The PDK used here is ASAP7 with modified .lib files: the timing, capacitance and power values were changed, while the .lef, .gds and wire RC files are unchanged. All results below are for the modified .lib, and differ from what the original PDK gives.

## src/rtl/act_mem_pkg.sv

```systemverilog
// Shared definitions for the activation-memory arbiter slice.
//   ACT_DW         default data width
//   ACT_AW         full request address width
//   ACT_BASIC_AW   width of the address the memory actually decodes
//   act_basic_addr maps a full address onto the decoded basic address
//                  {addr[15], addr[10:3]}; addresses differing only in the
//                  other bits alias onto the same memory word.
package act_mem_pkg;

  localparam int unsigned ACT_DW       = 16;
  localparam int unsigned ACT_AW       = 16;
  localparam int unsigned ACT_BASIC_AW = 9;

  function automatic logic [ACT_BASIC_AW-1:0] act_basic_addr(input logic [ACT_AW-1:0] addr);
    return {addr[15], addr[10:3]};
  endfunction

endpackage

```

## src/rtl/act_mem_arbiter_rr.sv

```systemverilog
// rr_arbiter: single-grant round-robin arbiter with a registered pointer.
// The search starts at ptr and wraps; on a grant to index g the pointer moves
// to (g+1) mod NUM_REQ, otherwise it holds. While rst_n is low no grant is
// issued and the pointer is cleared at the clock edge.
// Ports:
//   clk          clock, posedge
//   rst_n        synchronous reset, active low
//   req          request vector
//   grant        one-hot-or-zero grant (combinational)
//   grant_valid  some request was granted this cycle
//   grant_id     index of the granted request
module rr_arbiter #(
  parameter int unsigned NUM_REQ = 4,
  localparam int unsigned IW     = $clog2(NUM_REQ)
) (
  input  logic               clk,
  input  logic               rst_n,
  input  logic [NUM_REQ-1:0] req,
  output logic [NUM_REQ-1:0] grant,
  output logic               grant_valid,
  output logic [IW-1:0]      grant_id
);

  logic [IW-1:0] ptr;
  int unsigned   idx;

  always_comb begin
    grant       = '0;
    grant_valid = 1'b0;
    grant_id    = '0;
    idx         = 0;
    if (rst_n) begin
      for (int unsigned off = 0; off < NUM_REQ; off++) begin
        idx = (32'(ptr) + off) % NUM_REQ;
        if (!grant_valid && req[idx]) begin
          grant_valid = 1'b1;
          grant_id    = idx[IW-1:0];
        end
      end
      if (grant_valid) begin
        grant[grant_id] = 1'b1;
      end
    end
  end

  always_ff @(posedge clk) begin
    if (!rst_n) begin
      ptr <= '0;
    end else if (grant_valid) begin
      ptr <= (grant_id == IW'(NUM_REQ - 1)) ? '0 : grant_id + 1'b1;
    end
  end

endmodule

```

## src/rtl/act_mem_arbiter.sv

```systemverilog
// act_mem_arbiter: shares the single-write / single-read activation buffer
// between NUM_REQ requesters. Each cycle at most one write and one read are
// granted, each port with its own round-robin pointer. Read data returns one
// cycle after the grant, tagged with the requester id.
// Optional feature macro: ACT_ARB_BYPASS_EN -- when defined, a read and a
// write granted in the same cycle to the same basic address return the
// written data instead of the memory's pre-write data.
// Ports:
//   clk, rst_n              clock (posedge) and synchronous active-low reset
//   req_valid/req_we        per-requester valid and direction (1 = write)
//   req_addr/req_wdata      packed per-requester address / write data
//   req_ready               one-hot-or-zero grant, transfer = valid & ready
//   rsp_valid/rsp_id        read response valid and originating requester
//   rsp_data                read response data (0 when rsp_valid is low)
//   mem_we/mem_waddr/mem_wdata  memory write port
//   mem_addr/mem_rdata      memory read port (rdata registered in memory)
module act_mem_arbiter
  import act_mem_pkg::*;
#(
  parameter int unsigned NUM_REQ = 4,
  parameter int unsigned DW      = ACT_DW,
  parameter int unsigned AW      = ACT_AW,
  localparam int unsigned IW     = $clog2(NUM_REQ)
) (
  input  logic                  clk,
  input  logic                  rst_n,
  input  logic [NUM_REQ-1:0]    req_valid,
  input  logic [NUM_REQ-1:0]    req_we,
  input  logic [NUM_REQ*AW-1:0] req_addr,
  input  logic [NUM_REQ*DW-1:0] req_wdata,
  output logic [NUM_REQ-1:0]    req_ready,
  output logic                  rsp_valid,
  output logic [IW-1:0]         rsp_id,
  output logic [DW-1:0]         rsp_data,
  output logic                  mem_we,
  output logic [AW-1:0]         mem_waddr,
  output logic [DW-1:0]         mem_wdata,
  output logic [AW-1:0]         mem_addr,
  input  logic [DW-1:0]         mem_rdata
);

  logic [NUM_REQ-1:0] wr_grant;
  logic [NUM_REQ-1:0] rd_grant;
  logic               wr_valid;
  logic               rd_valid;
  logic [IW-1:0]      wr_id;
  logic [IW-1:0]      rd_id;
  logic               rsp_valid_q;
  logic [IW-1:0]      rsp_id_q;

  rr_arbiter #(.NUM_REQ(NUM_REQ)) u_wr_arb (
    .clk         (clk),
    .rst_n       (rst_n),
    .req         (req_valid & req_we),
    .grant       (wr_grant),
    .grant_valid (wr_valid),
    .grant_id    (wr_id)
  );

  rr_arbiter #(.NUM_REQ(NUM_REQ)) u_rd_arb (
    .clk         (clk),
    .rst_n       (rst_n),
    .req         (req_valid & ~req_we),
    .grant       (rd_grant),
    .grant_valid (rd_valid),
    .grant_id    (rd_id)
  );

  // Write and read candidate sets are disjoint, so the OR stays one-hot per port.
  assign req_ready = wr_grant | rd_grant;

  always_comb begin
    mem_we    = wr_valid;
    mem_waddr = '0;
    mem_wdata = '0;
    mem_addr  = '0;
    if (wr_valid) begin
      mem_waddr = req_addr[wr_id*AW +: AW];
      mem_wdata = req_wdata[wr_id*DW +: DW];
    end
    if (rd_valid) begin
      mem_addr = req_addr[rd_id*AW +: AW];
    end
  end

  always_ff @(posedge clk) begin
    if (!rst_n) begin
      rsp_valid_q <= 1'b0;
      rsp_id_q    <= '0;
    end else begin
      rsp_valid_q <= rd_valid;
      if (rd_valid) begin
        rsp_id_q <= rd_id;
      end
    end
  end

  // A response still registered when reset asserts is suppressed immediately,
  // so a read granted just before reset never shows rsp_valid.
  assign rsp_valid = rsp_valid_q & rst_n;
  assign rsp_id    = rsp_id_q;

`ifdef ACT_ARB_BYPASS_EN
  logic          hit_q;
  logic [DW-1:0] byp_data_q;

  always_ff @(posedge clk) begin
    if (!rst_n) begin
      hit_q      <= 1'b0;
      byp_data_q <= '0;
    end else begin
      hit_q <= rd_valid && wr_valid &&
               (act_basic_addr(mem_addr) == act_basic_addr(mem_waddr));
      if (rd_valid && wr_valid) begin
        byp_data_q <= mem_wdata;
      end
    end
  end

  assign rsp_data = !rsp_valid ? '0 : (hit_q ? byp_data_q : mem_rdata);
`else
  assign rsp_data = rsp_valid ? mem_rdata : '0;
`endif

endmodule

```

## config.mk

```make
export PLATFORM = asap7
export DESIGN_NAME = act_mem_arbiter
export DESIGN_NICKNAME = d
export VERILOG_FILES = /design/src/rtl/act_mem_pkg.sv /design/src/rtl/act_mem_arbiter_rr.sv /design/src/rtl/act_mem_arbiter.sv
export SDC_FILE = /design/constraint.sdc
export NUM_CORES = 1
export LEC_CHECK = 0
export ABC_AREA = 1
export BUFFER_PORTS_ARGS = -buffer_cell BUFx4_ASAP7_75t_R
export CAP_MARGIN = 20
export CORE_ASPECT_RATIO = 0.5
export CORE_MARGIN = 3
export CORE_UTILIZATION = 52
export CORNER = TC
export CTS_CLUSTER_SIZE = 8
export DETAILED_ROUTE_END_ITERATION = 16
export HOLD_SLACK_MARGIN = 10.0
export PLACE_DENSITY = 0.85
export RECOVER_POWER = 100
export SKIP_CTS_REPAIR_TIMING = 1
export SYNTH_ARGS = -nofsm -noshare
export SYNTH_HDL_FRONTEND = slang
export SYNTH_HIERARCHICAL = 1
export SYNTH_MINIMUM_KEEP_SIZE = 0
export SYNTH_SLANG_ARGS = --single-unit
export TC_NLDM_LIB_FILES = /design/modified/asap7sc7p5t_AO_RVT_TT_nldm_211120.lib /design/modified/asap7sc7p5t_INVBUF_RVT_TT_nldm_220122.lib /design/modified/asap7sc7p5t_OA_RVT_TT_nldm_211120.lib /design/modified/asap7sc7p5t_SIMPLE_RVT_TT_nldm_211120.lib /design/modified/asap7sc7p5t_SEQ_RVT_TT_nldm_220123.lib
```

## constraint.sdc

```tcl
# times in ps, capacitances in fF
create_clock -name clk -period 360 [get_ports clk]
set_input_delay 36 -clock clk [delete_from_list [all_inputs] [get_ports clk]]
set_output_delay 36 -clock clk [all_outputs]
set_load 5 [all_outputs]
```

## asap7_excerpts/config.mk

```make
# From asap7/config.mk (excerpt)
# The design's config.mk overrides what is set with ?=.
export DONT_USE_CELLS          = *x1p*_ASAP7* *xp*_ASAP7*
export DONT_USE_CELLS          += SDF* ICG*
export MIN_ROUTING_LAYER       ?= M2
export MIN_CLK_ROUTING_LAYER   ?= M4
export MAX_ROUTING_LAYER       ?= M7
```

## asap7_excerpts/tech.lef

```lef
# From asap7/lef/asap7_tech_1x_201209.lef (excerpt)
LAYER M1
  TYPE ROUTING ;
  DIRECTION VERTICAL ;
  PITCH 0.036 ;
  WIDTH 0.018 ;
END M1
LAYER M2
  TYPE ROUTING ;
  DIRECTION HORIZONTAL ;
  WIDTH 0.018 ;
  PITCH 0.045 0.036 ;
END M2
LAYER M3
  TYPE ROUTING ;
  DIRECTION VERTICAL ;
  PITCH 0.036 ;
  WIDTH 0.018 ;
END M3
LAYER M4
  TYPE ROUTING ;
  DIRECTION HORIZONTAL ;
  PITCH 0.048 ;
  WIDTH 0.024 ;
END M4
LAYER M5
  TYPE ROUTING ;
  DIRECTION VERTICAL ;
  PITCH 0.048 ;
  WIDTH 0.024 ;
END M5
LAYER M6
  TYPE ROUTING ;
  DIRECTION HORIZONTAL ;
  PITCH 0.064 ;
  WIDTH 0.032 ;
END M6
LAYER M7
  TYPE ROUTING ;
  DIRECTION VERTICAL ;
  PITCH 0.064 ;
  WIDTH 0.032 ;
  TYPE ROUTING ;
  DIRECTION VERTICAL ;
END M7
# From asap7/lef/asap7sc7p5t_28_R_1x_220121a.lef (excerpt)
SITE asap7sc7p5t
  CLASS CORE ;
  SIZE 0.054 BY 0.270 ;
END asap7sc7p5t
```

## asap7_excerpts/setRC.tcl

```tcl
# From asap7/setRC.tcl (excerpt)
# Resistance in kohm and capacitance in fF, per um of wire. Final timing uses extracted values instead.
set_layer_rc -layer M2 -resistance 4.62311E-02 -capacitance 1.84542E-01
set_layer_rc -layer M3 -resistance 3.63251E-02 -capacitance 1.53955E-01
set_layer_rc -layer M4 -resistance 2.03083E-02 -capacitance 1.89434E-01
set_layer_rc -layer M5 -resistance 1.93005E-02 -capacitance 1.71593E-01
set_layer_rc -layer M6 -resistance 1.18619E-02 -capacitance 1.76146E-01
set_layer_rc -layer M7 -resistance 1.25311E-02 -capacitance 1.47030E-01
set_wire_rc -signal -resistance 3.23151E-02 -capacitance 1.73323E-01
set_wire_rc -clock -resistance 5.13971E-02 -capacitance 1.44549E-01
```

## asap7_excerpts/modified/cells.lib

```liberty
/* modified .lib: these are not the original PDK's values */
/* An excerpt, not the whole library; the values are the modified ones that the flow read. Cells:
   for some kinds of gate, the type with the most instances after synthesis (run 1). It also covers
   part of the worst setup path after synthesis (run 1). Some of that path's arcs have their delay
   table, with only the index points near the path's slews and loads. Of an arc's conditions, only
   those that set its delay on the path are kept. The other tables are samples, cut to their first
   index points. Units and nominal conditions, the same in each file, are given once. Other cells,
   attributes and tables are omitted. */
/* /design/modified/asap7sc7p5t_AO_RVT_TT_nldm_211120.lib (modified) */
library (asap7sc7p5t_AO_RVT_TT_nldm_211120) {
  delay_model : table_lookup;
  capacitive_load_unit (1,ff);
  leakage_power_unit : "1pW";
  time_unit : "1ps";
  voltage_unit : "1V";
  nom_voltage : 0.7;
  lu_table_template (delay_template_7x7_x1) {
    variable_1 : input_net_transition;
    variable_2 : total_output_net_capacitance;
  }
  cell (AOI21x1_ASAP7_75t_R) {
    area : 0.11664;
    leakage_power () {
      value : 81.2538;
    }
    pin (Y) {
      direction : output;
      function : "(!A1 * !B) + (!A2 * !B)";
      timing () {
        related_pin : "A1";
        timing_sense : negative_unate;
        timing_type : combinational;
        cell_rise (delay_template_7x7_x1) {
          index_1 ("5, 10");
          index_2 ("0.36, 0.72, 1.44");
          values ( \
            "8.47071, 10.0548, 13.0987", \
            "9.76368, 11.3328, 14.3949" \
          );
        }
      }
    }
    pin (A1) {
      direction : input;
      capacitance : 1.09027;
    }
    pin (A2) {
      direction : input;
      capacitance : 0.944023;
    }
    pin (B) {
      direction : input;
      capacitance : 1.11168;
    }
  }
}
/* /design/modified/asap7sc7p5t_INVBUF_RVT_TT_nldm_220122.lib (modified) */
library (asap7sc7p5t_INVBUF_RVT_TT_nldm_211120) {
  lu_table_template (delay_template_7x7_x1) {
    variable_1 : input_net_transition;
    variable_2 : total_output_net_capacitance;
  }
  power_lut_template (power_template_7x7_x1) {
    variable_1 : input_transition_time;
    variable_2 : total_output_net_capacitance;
  }
  cell (BUFx12f_ASAP7_75t_R) {
    area : 0.26244;
    leakage_power () {
      value : 466.571;
    }
    pin (Y) {
      direction : output;
      function : "A";
      timing () {
        related_pin : "A";
        timing_sense : positive_unate;
        timing_type : combinational;
        cell_fall (delay_template_7x7_x1) {
          index_1 ("10, 20");
          index_2 ("11.52, 23.04");
          values ( \
            "13.7272, 16.3784", \
            "16.0671, 18.6999" \
          );
        }
      }
      internal_power () {
        related_pin : "A";
        rise_power (power_template_7x7_x1) {
          index_1 ("5, 10");
          index_2 ("5.76, 11.52");
          values ( \
            "0.87469, 0.911111", \
            "0.859994, 0.893435" \
          );
        }
      }
    }
    pin (A) {
      direction : input;
      capacitance : 3.2566;
    }
  }
  cell (INVx1_ASAP7_75t_R) {
    area : 0.04374;
    leakage_power () {
      value : 30.6953;
    }
    pin (Y) {
      direction : output;
      function : "!A";
    }
    pin (A) {
      direction : input;
      capacitance : 0.657124;
    }
  }
  cell (INVx8_ASAP7_75t_R) {
    area : 0.1458;
    pin (Y) {
      direction : output;
      function : "!A";
      timing () {
        related_pin : "A";
        timing_sense : negative_unate;
        timing_type : combinational;
        cell_rise (delay_template_7x7_x1) {
          index_1 ("5, 10");
          index_2 ("5.76, 11.52, 23.04");
          values ( \
            "5.53555, 7.96162, 12.7486", \
            "7.01014, 9.4233, 14.1984" \
          );
        }
      }
    }
    pin (A) {
      direction : input;
      capacitance : 4.8872;
    }
  }
}
/* /design/modified/asap7sc7p5t_OA_RVT_TT_nldm_211120.lib (modified) */
library (asap7sc7p5t_OA_RVT_TT_nldm_211120) {
  lu_table_template (delay_template_7x7_x1) {
    variable_1 : input_net_transition;
    variable_2 : total_output_net_capacitance;
  }
  power_lut_template (power_template_7x7_x1) {
    variable_1 : input_transition_time;
    variable_2 : total_output_net_capacitance;
  }
  cell (OAI21x1_ASAP7_75t_R) {
    area : 0.11664;
    leakage_power () {
      value : 93.857;
    }
    pin (Y) {
      direction : output;
      function : "(!A1 * !A2) + (!B)";
      timing () {
        related_pin : "B";
        timing_sense : negative_unate;
        timing_type : combinational;
        when : "(!A1 * A2)";
        cell_fall (delay_template_7x7_x1) {
          index_1 ("10, 20");
          index_2 ("0.72, 1.44, 2.88, 5.76");
          values ( \
            "6.67448, 8.0801, 10.9492, 16.6083", \
            "8.44424, 10.2043, 13.1736, 18.7446" \
          );
        }
      }
      internal_power () {
        related_pin : "B";
        when : "(!A1 * A2)";
        rise_power (power_template_7x7_x1) {
          index_1 ("5, 10, 20");
          index_2 ("0.72, 1.44, 2.88");
          values ( \
            "0.309415, 0.312738, 0.318078", \
            "0.300402, 0.306421, 0.308608", \
            "0.296485, 0.298244, 0.305183" \
          );
        }
      }
    }
    pin (A1) {
      direction : input;
      capacitance : 1.16802;
    }
    pin (A2) {
      direction : input;
      capacitance : 1.00012;
    }
    pin (B) {
      direction : input;
      capacitance : 1.31322;
    }
  }
}
/* /design/modified/asap7sc7p5t_SIMPLE_RVT_TT_nldm_211120.lib (modified) */
library (asap7sc7p5t_SIMPLE_RVT_TT_nldm_211120) {
  lu_table_template (delay_template_7x7_x1) {
    variable_1 : input_net_transition;
    variable_2 : total_output_net_capacitance;
  }
  power_lut_template (power_template_7x7_x1) {
    variable_1 : input_transition_time;
    variable_2 : total_output_net_capacitance;
  }
  cell (AND2x4_ASAP7_75t_R) {
    area : 0.1458;
    leakage_power () {
      value : 107.846;
    }
    pin (Y) {
      direction : output;
      function : "(A * B)";
      timing () {
        related_pin : "A";
        timing_sense : positive_unate;
        timing_type : combinational;
        cell_rise (delay_template_7x7_x1) {
          index_1 ("5, 10, 20");
          index_2 ("2.88, 5.76");
          values ( \
            "19.2518, 22.8807", \
            "20.4751, 24.1113", \
            "22.765, 26.3869" \
          );
        }
      }
    }
    pin (A) {
      direction : input;
      capacitance : 1.44218;
    }
    pin (B) {
      direction : input;
      capacitance : 1.39085;
    }
  }
  cell (NAND2x1_ASAP7_75t_R) {
    area : 0.08748;
    leakage_power () {
      value : 36.4942;
    }
    pin (Y) {
      direction : output;
      function : "(!A) + (!B)";
      timing () {
        related_pin : "B";
        timing_sense : negative_unate;
        timing_type : combinational;
        cell_rise (delay_template_7x7_x1) {
          index_1 ("10, 20");
          index_2 ("0.72, 1.44");
          values ( \
            "8.1296, 10.5349", \
            "10.6467, 13.4239" \
          );
        }
      }
    }
    pin (A) {
      direction : input;
      capacitance : 1.20802;
    }
    pin (B) {
      direction : input;
      capacitance : 1.2082;
    }
  }
  cell (NOR2x1_ASAP7_75t_R) {
    area : 0.08748;
    leakage_power () {
      value : 38.5695;
    }
    pin (Y) {
      direction : output;
      function : "(!A * !B)";
      internal_power () {
        related_pin : "B";
        rise_power (power_template_7x7_x1) {
          index_1 ("5, 10, 20");
          index_2 ("0.72, 1.44");
          values ( \
            "0.255451, 0.260457", \
            "0.247352, 0.255055", \
            "0.241791, 0.245896" \
          );
        }
      }
    }
    pin (A) {
      direction : input;
      capacitance : 1.02139;
    }
    pin (B) {
      direction : input;
      capacitance : 1.03752;
    }
  }
  cell (NOR2x2_ASAP7_75t_R) {
    area : 0.1458;
    pin (Y) {
      direction : output;
      function : "(!A * !B)";
      timing () {
        related_pin : "A";
        timing_sense : negative_unate;
        timing_type : combinational;
        cell_rise (delay_template_7x7_x1) {
          index_1 ("10, 20, 40");
          index_2 ("2.88, 5.76");
          values ( \
            "8.44313, 11.9296", \
            "10.1009, 13.6137", \
            "12.4338, 16.5893" \
          );
        }
      }
    }
    pin (A) {
      direction : input;
      capacitance : 1.96941;
    }
    pin (B) {
      direction : input;
      capacitance : 2.09185;
    }
  }
}
/* /design/modified/asap7sc7p5t_SEQ_RVT_TT_nldm_220123.lib (modified) */
library (asap7sc7p5t_SEQ_RVT_TT_nldm_220123) {
  lu_table_template (delay_template_7x7) {
    variable_1 : input_net_transition;
    variable_2 : total_output_net_capacitance;
  }
  cell (DFFHQNx1_ASAP7_75t_R) {
    area : 0.2916;
    leakage_power () {
      value : 156.221;
    }
    pin (QN) {
      direction : output;
      function : "IQN";
      timing () {
        related_pin : "CLK";
        timing_sense : non_unate;
        timing_type : rising_edge;
        cell_rise (delay_template_7x7) {
          index_1 ("5, 10, 20");
          index_2 ("1.44, 2.88, 5.76, 11.52");
          values ( \
            "50.2057, 57.9041, 70.8124, 93.7381", \
            "51.885, 59.585, 72.4916, 95.4173", \
            "55.0469, 62.746, 75.6537, 98.5792" \
          );
        }
      }
    }
    pin (CLK) {
      direction : input;
      capacitance : 0.493725;
    }
    pin (D) {
      direction : input;
      capacitance : 0.581175;
    }
    ff (IQN,IQNN) {
      clocked_on : "CLK";
      next_state : "!D";
    }
  }
}
```

# results with the modified .lib
**Cells and area after synthesis (run 1), for the excerpt's cell types**

Instances and area:

| cell type | count | area (um^2) |
|---|---|---|
| NOR2x1 | 321 | 28.081 |
| OAI21x1 | 110 | 12.830 |
| NOR2x2 | 62 | 9.040 |
| INVx1 | 28 | 1.225 |
| BUFx12f | 15 | 3.937 |
| AND2x4 | 11 | 1.604 |
| DFFHQNx1 | 7 | 2.041 |
| NAND2x1 | 5 | 0.437 |
| INVx8 | 3 | 0.437 |
| AOI21x1 | 1 | 0.117 |
| other types (14) | 79 | 9.696 |
| total | 642 | 69.445 |

**Slew, load and delay along the worst setup path after synthesis (run 1)**

No wires, ideal clock.

- Path kind: register -> output
- Clock arrival at the launching flip-flop: 0.0 ps

Arcs:

| cell type | arc | transitions | input slew (ps) | output load (fF) | cell delay (ps) | arrival at the output (ps) |
|---|---|---|---|---|---|---|
| DFFHQNx1 | CLK->QN | rise->rise | 0.0 | 5.13 | 66.3 | 66.3 |
| INVx4 | A->Y | rise->fall | 53.9 | 10.49 | 21.0 | 87.3 |
| NOR2x1 | A->Y | fall->rise | 23.8 | 2.09 | 12.3 | 99.5 |
| NOR2x2 | B->Y | rise->fall | 14.7 | 4.46 | 9.7 | 109.2 |
| NOR2x2 | A->Y | fall->rise | 13.2 | 3.89 | 10.2 | 119.4 |
| NOR2x2 | B->Y | rise->fall | 13.4 | 4.05 | 9.0 | 128.4 |
| INVx3 | A->Y | fall->rise | 12.0 | 5.75 | 11.4 | 139.8 |
| NOR3x1 | B->Y | rise->fall | 15.8 | 1.96 | 11.2 | 151.0 |
| INVx1 | A->Y | fall->rise | 15.1 | 1.31 | 10.5 | 161.5 |
| OAI21x1 | B->Y | rise->fall | 12.7 | 3.24 | 12.3 | 173.8 |
| NAND2x1 | B->Y | fall->rise | 17.4 | 0.66 | 9.8 | 183.5 |
| INVx1 | A->Y | rise->fall | 9.9 | 3.25 | 13.0 | 196.5 |
| BUFx12f | A->Y | fall->fall | 19.2 | 15.47 | 16.8 | 213.3 |
| INVx8 | A->Y | fall->rise | 9.9 | 11.12 | 9.2 | 222.5 |
| BUFx12f | A->Y | rise->rise | 12.4 | 13.11 | 14.0 | 236.5 |
| OAI21x1 | B->Y | rise->fall | 10.2 | 1.04 | 7.3 | 243.9 |
| NOR2x1 | B->Y | fall->rise | 9.0 | 1.04 | 6.6 | 250.4 |
| NOR2x1 | B->Y | rise->fall | 8.5 | 2.08 | 8.1 | 258.5 |
| NOR2x2 | B->Y | fall->rise | 11.9 | 5.00 | 10.8 | 269.3 |

- Data arrival time: 269.3 ps
- Required time: 324.0 ps
- Path slack: 54.7 ps

# results with the modified .lib
==> impl_results.md, run 1 <==
* Worst Path Required at 324 ps
* Area delta synth->final at 38.08%
* ANT nets after route at 0
* Max H-tree Level at 1
* Tmin final at 352.9 ps
* Commonest non-fill, non-tap cells in the layout: NOR2x1, BUFx4, OAI21x1
* Initial DRC Count at 73
* Clk root buf: BUFx4
* Initial Utilization at 54.38%
* Slew HR at 60.12%
* Port Buf Inserts at 225
* Ys async rst share at 0%
* GP Congestion at 0.5823
* Setup Viol. Count Final at 0
* #FFs+latches synth at 7
* Final worst path period share at 98.04%
* Vias/cell at 6.468
* Synthesized instance count at 642
* Net count, final at 1044
* DR DRC count at 0
* Max Buffers Root-to-Sink at 2
* Register area at 2.041 sq um
* Filler cells at 676
* Crit path DAT at 317 ps
* Power Density at 16310 mW/mm^2
* Type of origin of the critical path: register
* Most common cell after layout, fill and taps aside: NOR2x1
* Ports at 226
* Register area share after synthesis at 2.939%
* Worst slew pin tran at 127.6 ps
* Global-route track usage on M2 at 14.12%
* Critical-path maximum fanout at 8
* Clock Sink Count at 7
* Number of global-route vias before repair at 5721
* Cell variety after synth at 24
* Fmax at 2833 MHz
* RSZ-0062 raised after global routing: true
* Synth Cell Area at 69.45 sq um
* Overall routed net length at 2.318 mm
* Finished Layout Cells at 947
* Die width at 22.34 um
* Detail Placement HPWL at 1.909 mm
* CTS tree: done
* Multi-input logic area at 58.00 sq um
* Clk_skew at 1.123 ps
* Outcome: finished clean
* Core area at 127.7 sq um
* Most Crowded Layer GR: M3
* Setup TNS at 0 ps
* Total CTS buffers at 3
* Post-synthesis area per instance at 0.1082 sq um
* Pin count of the biggest net entering global routing at 66
* Latest clock arrival within the worst-skew pair at 31 ps
* Slew Limit Fails at 0
* GRT Util Overall at 8.075%
* P_leak at 49.93 nW
* Full die area at 316.6 sq um
* Die span in y at 14.17 um
* Wire per inst at 2.448 um
* M4 GRT Util at 3.561%
* Fin. Hold Viols at 0
* Pre-antenna DRT Iters at 3
* Max IR drop VDD at 7220 uV
* YS warnings at 34
* Grt ovf at 0
* Share of layout cells above drive strength 1 at 45.22%
* Diode count at 0
* Crit Path Class: reg -> out
* Clock transition at the registers of the reported paths at 10 ps
* Placed Cells at 905
* Crit. End Element: output port
* Most used DFF post-synth: DFFHQNx1
* Worst hold path type: in -> reg
* Num rows at 29
* Global-route wire length before repair at 3.220 mm
* Synth Net Count at 796
* Vias at 6125
* Routing usage on M3 at 15.11%
* MaxCap Viol Count at 0
sequential cells by signal, indices dropped and copies added, names as in the netlist:
register,flops
rsp_id,2
u_rd_arb/ptr,2
u_wr_arb/ptr,2
rsp_valid_q,1
where the power goes:
group / switching, mW / total, mW / leakage [nW] / internal, mW
Clock: 0.0104 / 0.0242 / 0.219 / 0.0138
Sequential: 0.00392 / 0.0377 / 1.08 / 0.0338
Combinational: 0.944 / 1.50 / 48.6 / 0.559
layer usage:
layer | wire length [um] | part of all wire [%]
M2 | 710 | 31
M3 | 1006 | 43
M7 | 0 | 0
M4 | 243 | 10
M6 | 0 | 0
M5 | 357 | 15
critical path, cell delays in order (launching register included):
cell      delay [ps]
DFFHQNx1          65
BUFx5             26
NOR2x1            10
NOR2x2            10
NOR2x2            10
NOR2x2             8
INVx4             10
NOR3x1            11
INVx1             11
OAI21x1           10
NAND2x1           15
INVx3             17
BUFx6f            18
OAI21x1            8
NOR2x1             8
NOR2x1            10
NOR2x2             6
BUFx4             21
metrics by stage:
step / setup slack (ps) / cell area, sq um / hold WS (ps) / utilization (%) / power, mW
floorplan: 54.69 / 69.44 / 35.04 / - / 1.240
global placement: 22.40 / 89.48 / 61.07 / 70.07 / 1.361
detailed placement: 16.11 / 89.48 / 61.16 / 70.07 / 1.373
CTS: -18.78 / 89.83 / 26.97 / 70.35 / 1.398
global route: -4.011 / 95.89 / 26.62 / 75.10 / 1.629
finish: 7.074 / 95.89 / 27.56 / 75.10 / 1.564
cells in the mapped netlist, types with 3 or more instances:
library cell	count	share of area, %
DFFHQNx1	7	2.9
NOR3x2	3	1.3
BUFx3	5	0.63
OA21x2	6	0.88
NOR3x1	17	3.9
NOR2x1	321	40
NOR2x2	62	13
INVx1	28	1.8
NAND2x1	5	0.63
AND2x2	11	1.4
INVx2	7	0.59
INVx8	3	0.63
BUFx4f	5	0.84
INVx3	3	0.31
BUFx12f	15	5.7
OAI21x1	110	18
BUFx6f	14	2.9
INVx4	3	0.38
AND2x4	11	2.3
layout make-up:
class | instances | area share [%]
Clock buffer | 3 | 0.3193
Clock inverter | 1 | 0.04561
Inverter | 45 | 3.041
Multi-Input combinational cell | 551 | 60.48
Sequential cell | 7 | 2.129
Tap cell | 58 | 1.764
Timing Repair Buffer | 279 | 31.94
Timing Repair inverter | 3 | 0.2737
logic make-up after synthesis:
| kind of cell | synth area share (%) |
|---|---|
| buf+inv | 13.90 |
| compound gates | 19.65 |
| simple gates | 63.51 |
| flops | 2.939 |
path summary, 6_finish.rpt:
kind / slack, ps / start / depth (start not counted) / end
setup / recovery: 7 / u_rd_arb/ptr[0]$_SDFFE_PN0P_ / 17 / mem_addr[14]
hold / removal: 28 / rst_n / 2 / u_rd_arb/ptr[0]$_SDFFE_PN0P_
setup reg to reg: 86 / u_rd_arb/ptr[0]$_SDFFE_PN0P_ / 11 / rsp_id[1]$_SDFFE_PN0P_
hold reg to reg: 68 / rsp_id[1]$_SDFFE_PN0P_ / 3 / rsp_id[1]$_SDFFE_PN0P_
Note: power is estimated with default switching activity, not from simulation.
==> inputs of run 2 (changes only) <==
Settings changed: ABC_AREA 1 to unset, CORE_UTILIZATION 52 to 43, GPL_ROUTABILITY_DRIVEN set to 0, PLACE_DENSITY 0.85 to 0.83.
# results with the modified .lib
==> impl_results.md, run 2 <==
* Hold EP: u_wr_arb/ptr[1]$_SDFFE_PN0P_
* Global-route wire length before repair at 2.431 mm
* Reg-to-Reg End: rsp_id[0]$_SDFFE_PN0P_
* M4 GRT Util at 6.198%
* Filler cells at 494
* Worst slew pin tran at 122.2 ps
* Detail Placement HPWL at 1.512 mm
* Max H-tree Level at 1
* Vias at 4423
* Global-route track usage on M2 at 12.72%
* Seq pwr share at 10.0%
* Top-count cell post-synth: AND2x2
* Hold Crit Depth at 2
* Pin count of the biggest net entering global routing at 65
* Finished Layout Cells at 641
* Clk pwr share at 7.8%
* Final worst path period share at 97.96%
* Port Buf Inserts at 225
* Register area at 2.041 sq um
* Largest stage delay on the critical path at 63 ps
* Crit path DAT at 317 ps
* Critical-path maximum fanout at 64
* Max IR drop VDD at 2374 uV
* Wire per inst at 2.676 um
* Crit-path slowest cell: DFFHQNx1
* R2R depth at 8
* Full die area at 243.6 sq um
* Share of layout cells above drive strength 1 at 72.61%
* #FFs+latches synth at 7
* Worst Path Required at 324 ps
* Bufs and invs on worst path at 2
* Clk_skew at 0.7945 ps
* CTS tree: done
* Initial DRC Count at 71
* Power Density at 4852 mW/mm^2
* Fmax at 2836 MHz
* Die span in y at 12.64 um
* Clk root buf: BUFx4
* Num rows at 23
* Crit-path most repeated cell: AO21x1
* P_leak at 37.20 nW
* Slew HR at 61.81%
* Type of origin of the critical path: register
* Overall Power at 0.2961 mW
* Die width at 19.28 um
* Number of global-route vias before repair at 4161
* Total net switching power at 0.1282 mW
* Net count, final at 750
* MaxCap Viol Count at 0
* Fin. Hold Viols at 0
* Register area share after synthesis at 5.387%
* Critical path cell sequence: NAND2x1 -> AO21x1 -> OA21x2 -> AND2x4 -> INVx4 -> AO21x1 -> AO22x2 -> BUFx4
* Reg-to-Reg Start: u_rd_arb/ptr[1]$_SDFFE_PN0P_
* Post-synthesis area per instance at 0.09868 sq um
* Initial Utilization at 46.12%
* Switching share of power at 43.30%
* Min-Delay Startpoint: rst_n
* Crit Path Class: reg -> out
* Worst hold margin at 44.14 ps
* Vias/cell at 6.900
* Routed wl M3 at 593 um
* Most Crowded Layer GR: M2
* Cell family with most CP delay: compound AO/OA/AOI/OAI gates
* RSZ-0062 raised after global routing: false
* Ys async rst share at 0%
* Synth Net Count at 538
* Comb power frac at 82.3%
* Setup TNS at 0 ps
* Routing usage on M3 at 11.99%
* Crit. End Element: output port
* Int Pwr at 0.1679 mW
* M2 Routed Length at 442 um
* Clock transition at the registers of the reported paths at 8 ps
* Most common cell after layout, fill and taps aside: BUFx4
* ANT nets after route at 0
* Area contributors post-synth: AND2x2, AO21x1, AO22x2
* Synth area leader: AND2x2
* DR WL M4 at 309 um
* Synth top area share at 26.78%
* Tmin final at 352.6 ps
* Ports at 226
* DR DRC count at 0
* Grt ovf at 0
* R2R setup slack at 119 ps
* Core area at 82.16 sq um
* Max Buffers Root-to-Sink at 2
* Clock Sink Count at 7
* Post-synth top cells: AND2x2, AO21x1, AO22x2
* Synth Cell Area at 37.89 sq um
* Outcome: finished clean
* Pre-antenna DRT Iters at 3
* Most used DFF post-synth: DFFHQNx1
* Worst hold path type: in -> reg
* Commonest non-fill, non-tap cells in the layout: BUFx4, AND2x2, AO21x1
* YS warnings at 34
* Diode count at 0
* Setup Viol. Count Final at 0
* Slew Limit Fails at 0
* Cell variety after synth at 27
* Multi-input logic area at 31.74 sq um
* Area delta synth->final at 61.06%
* Overall routed net length at 1.715 mm
* Synthesized instance count at 384
* Placed Cells at 635
* Total CTS buffers at 3
* GRT Util Overall at 8.037%
* Latest clock arrival within the worst-skew pair at 31 ps
-- run 2: worst max path at each step --
| stage | slack, ps | cells past startpoint | endpoint | start |
|---|---|---|---|---|
| floorplan | 64 | 9 | mem_addr[10] | u_rd_arb/ptr[1]$_SDFFE_PN0P_ |
| global placement | 26 | 10 | mem_waddr[1] | req_valid[0] |
| detailed placement | 23 | 10 | mem_wdata[11] | req_valid[0] |
| CTS | 0.5 | 8 | mem_wdata[11] | u_wr_arb/ptr[0]$_SDFFE_PN0P_ |
| global route | 3 | 8 | mem_waddr[3] | u_wr_arb/ptr[0]$_SDFFE_PN0P_ |
| finish | 7 | 8 | mem_waddr[11] | u_wr_arb/ptr[0]$_SDFFE_PN0P_ |
-- run 2: kinds of logic after synthesis --
family | share of synthesized area [%]
buffers and inverters | 11.16
AOI/OAI and AO/OA | 46.86
xor gates and xnor gates | 0.8850
and+or+nand+nor | 35.71
DFF | 5.387
-- run 2: layer usage --
metal  vias to the layer above  share of wire [%]
M6                           0                  0
M3                         357                 35
M4                         205                 18
M2                        2096                 26
M1                        1765                  -
M5                           0                 22
M7                           -                  0
-- run 2: area by class of cell --
class	instances	area share (%)
clock buffer	3	0.5017
tap	46	2.198
inverter	27	2.102
timing repair buffer	238	39.78
sequential	7	3.344
clock inverter	1	0.07167
multi-input combinational	319	52.01
-- run 2: power groups by stage --
| stage | Sequential, mW | Clock [mW] | Combinational, mW |
|---|---|---|---|
| after detailed placement | 0.0300 | 0 | 0.243 |
| after global placement | 0.0300 | 0 | 0.242 |
| after global routing | 0.0297 | 0.0247 | 0.254 |
| final | 0.0296 | 0.0230 | 0.244 |
| after floorplan | 0.0297 | 0 | 0.159 |
| after CTS | 0.0296 | 0.0234 | 0.244 |
-- run 2: metrics by stage --
step           instance area [sq um]  util [%]  worst slack (ps)
2_1_floorplan                  37.89         -             64.45
3_3_place_gp                   60.39     73.50             25.98
3_5_place_dp                   60.39     73.50             23.40
4_1_cts                        60.74     73.93            0.4868
5_1_grt                        61.03     74.29             2.646
6_report                       61.03     74.29             7.354
==> inputs of run 3 (changes only) <==
==> constraint.sdc (replaced) <==
# times in ps, capacitances in fF
create_clock -name clk -period 360 [get_ports clk]
set_input_delay 72 -clock clk [delete_from_list [all_inputs] [get_ports clk]]
set_output_delay 72 -clock clk [all_outputs]
set_load 5 [all_outputs]
# results with the modified .lib
==> impl_results.md, run 3 (synthesis gave the netlist of run 2 again) <==
* Outcome: finished with violations
* Failing checks: setup timing
* Most common cell after layout, fill and taps aside: BUFx4
* Slew Limit Fails at 0
* Vias/cell at 7.504
* Max IR drop VDD at 2706 uV
* Filler cells at 328
* Latest clock arrival within the worst-skew pair at 30 ps
* Crit-path slowest cell: DFFHQNx1
* Crit. End Element: output port
* Area delta synth->final at 91.04%
* Initial Utilization at 46.12%
* Clk root buf: BUFx4
* Largest stage delay on the critical path at 63 ps
* Worst hold path type: reg -> reg
* GRT Util Overall at 8.105%
* Worst Path Required at 288 ps
* Power Density at 5046 mW/mm^2
* Util after Layout at 88.11%
* Max Buffers Root-to-Sink at 2
* Core area at 82.16 sq um
* Detail Placement HPWL at 1.545 mm
* Max H-tree Level at 1
* Full die area at 243.6 sq um
* Type of origin of the critical path: register
* Num rows at 23
* CTS tree: done
* Clk_skew at 0.1067 ps
* Share of layout cells above drive strength 1 at 75.35%
* Pin count of the biggest net entering global routing at 31
* Clock Sink Count at 7
* Critical-path maximum fanout at 7
* Crit path DAT at 313 ps
* Register area at 2.041 sq um
* Hold Crit Depth at 2
* Number of global-route vias before repair at 4365
* Fin. Hold Viols at 0
* Initial DRC Count at 135
* Vias at 5125
* Final Worst Setup Slack at -25.44 ps
* Clock transition at the registers of the reported paths at 8 ps
* Diode count at 0
* Ports at 226
* Global-route wire length before repair at 2.459 mm
* Overall routed net length at 2.094 mm
* Pre-antenna DRT Iters at 3
* DR DRC count at 0
* MaxCap Viol Count at 0
* Die span in y at 12.64 um
* Wire per inst at 3.066 um
* R2R depth at 9
* Crit Path Class: reg -> out
* ANT nets after route at 0
* Multi-input logic area at 33.30 sq um
* Setup TNS at -734.5 ps
* Total CTS buffers at 3
* Setup Viol. Count Final at 49
* Net count, final at 792
* Grt ovf at 0
* Critical path cell sequence: INVx1 -> AO21x1 -> AO221x2 -> NOR2x2 -> BUFx6f -> AND2x2 -> AO21x1 -> AO22x2 -> BUFx6f
* Die width at 19.28 um
* Tmin final at 385.4 ps
* Port Buf Inserts at 225
* P_leak at 50.46 nW
* Commonest non-fill, non-tap cells in the layout: BUFx4, AO21x1, AND2x2
* RSZ-0062 raised after global routing: true
* Slew HR at 62.29%
* Final worst path period share at 107.1%
* Fmax at 2594 MHz
* Worst slew pin tran at 120.7 ps
## run 3: through the flow
step | hold WS (ps) | instance area [sq um] | worst slack [ps] | std cells | total power, mW
after floorplan | 57.47 | 37.91 | -3.427 | 384 | 0.1886
after detailed placement | 61.20 | 62.94 | -35.45 | 656 | 0.2850
final | 60.87 | 72.39 | -25.44 | 683 | 0.3652
after global routing | 63.22 | 72.39 | -26.12 | 683 | 0.3764
after CTS | 61.30 | 63.29 | -36.04 | 660 | 0.3082
after global placement | 58.74 | 62.94 | -32.43 | 656 | 0.2837
## run 3: final cells by class
class / count / area share [%]
clock buffers: 3 / 0.4230
clock inverters: 1 / 0.06042
inverters: 27 / 2.236
multi-input cells: 320 / 46.00
flip-flops and latches: 7 / 2.820
well taps: 46 / 1.853
repair buffers: 279 / 46.61
## run 3: final timing paths
| kind | to | slack (ps) | from |
|---|---|---|---|
| max | mem_addr[0] | -25 | u_rd_arb/ptr[1]$_SDFFE_PN0P_ |
| min | rsp_id[1]$_SDFFE_PN0P_ | 61 | rsp_id[1]$_SDFFE_PN0P_ |
| max reg2reg | rsp_id[0]$_SDFFE_PN0P_ | 101 | u_rd_arb/ptr[1]$_SDFFE_PN0P_ |
| min reg2reg | rsp_id[1]$_SDFFE_PN0P_ | 61 | rsp_id[1]$_SDFFE_PN0P_ |
## run 3: where the power goes
part | leakage [nW] | switching [mW] | internal (mW) | total (mW)
Combinational | 49.2 | 0.143 | 0.169 | 0.313
Sequential | 1.08 | 0.00272 | 0.0271 | 0.0298
Clock | 0.219 | 0.00897 | 0.0138 | 0.0227
## run 3: routing by layer
metal  wire length, um  track usage, %  part of all wire (%)
M4                 356           6.294                    17
M3                 884           13.17                    42
M2                 535           12.26                    26
M6                   0               0                     0
M5                 317           9.270                    15
M7                   0               0                     0
## run 3: critical path, delay by kind of cell, from the launching register on
family | cells | cell delay, ps
simple gates | 2 | 39
compound gates | 4 | 119
buf+inv | 3 | 55
flops | 1 | 63
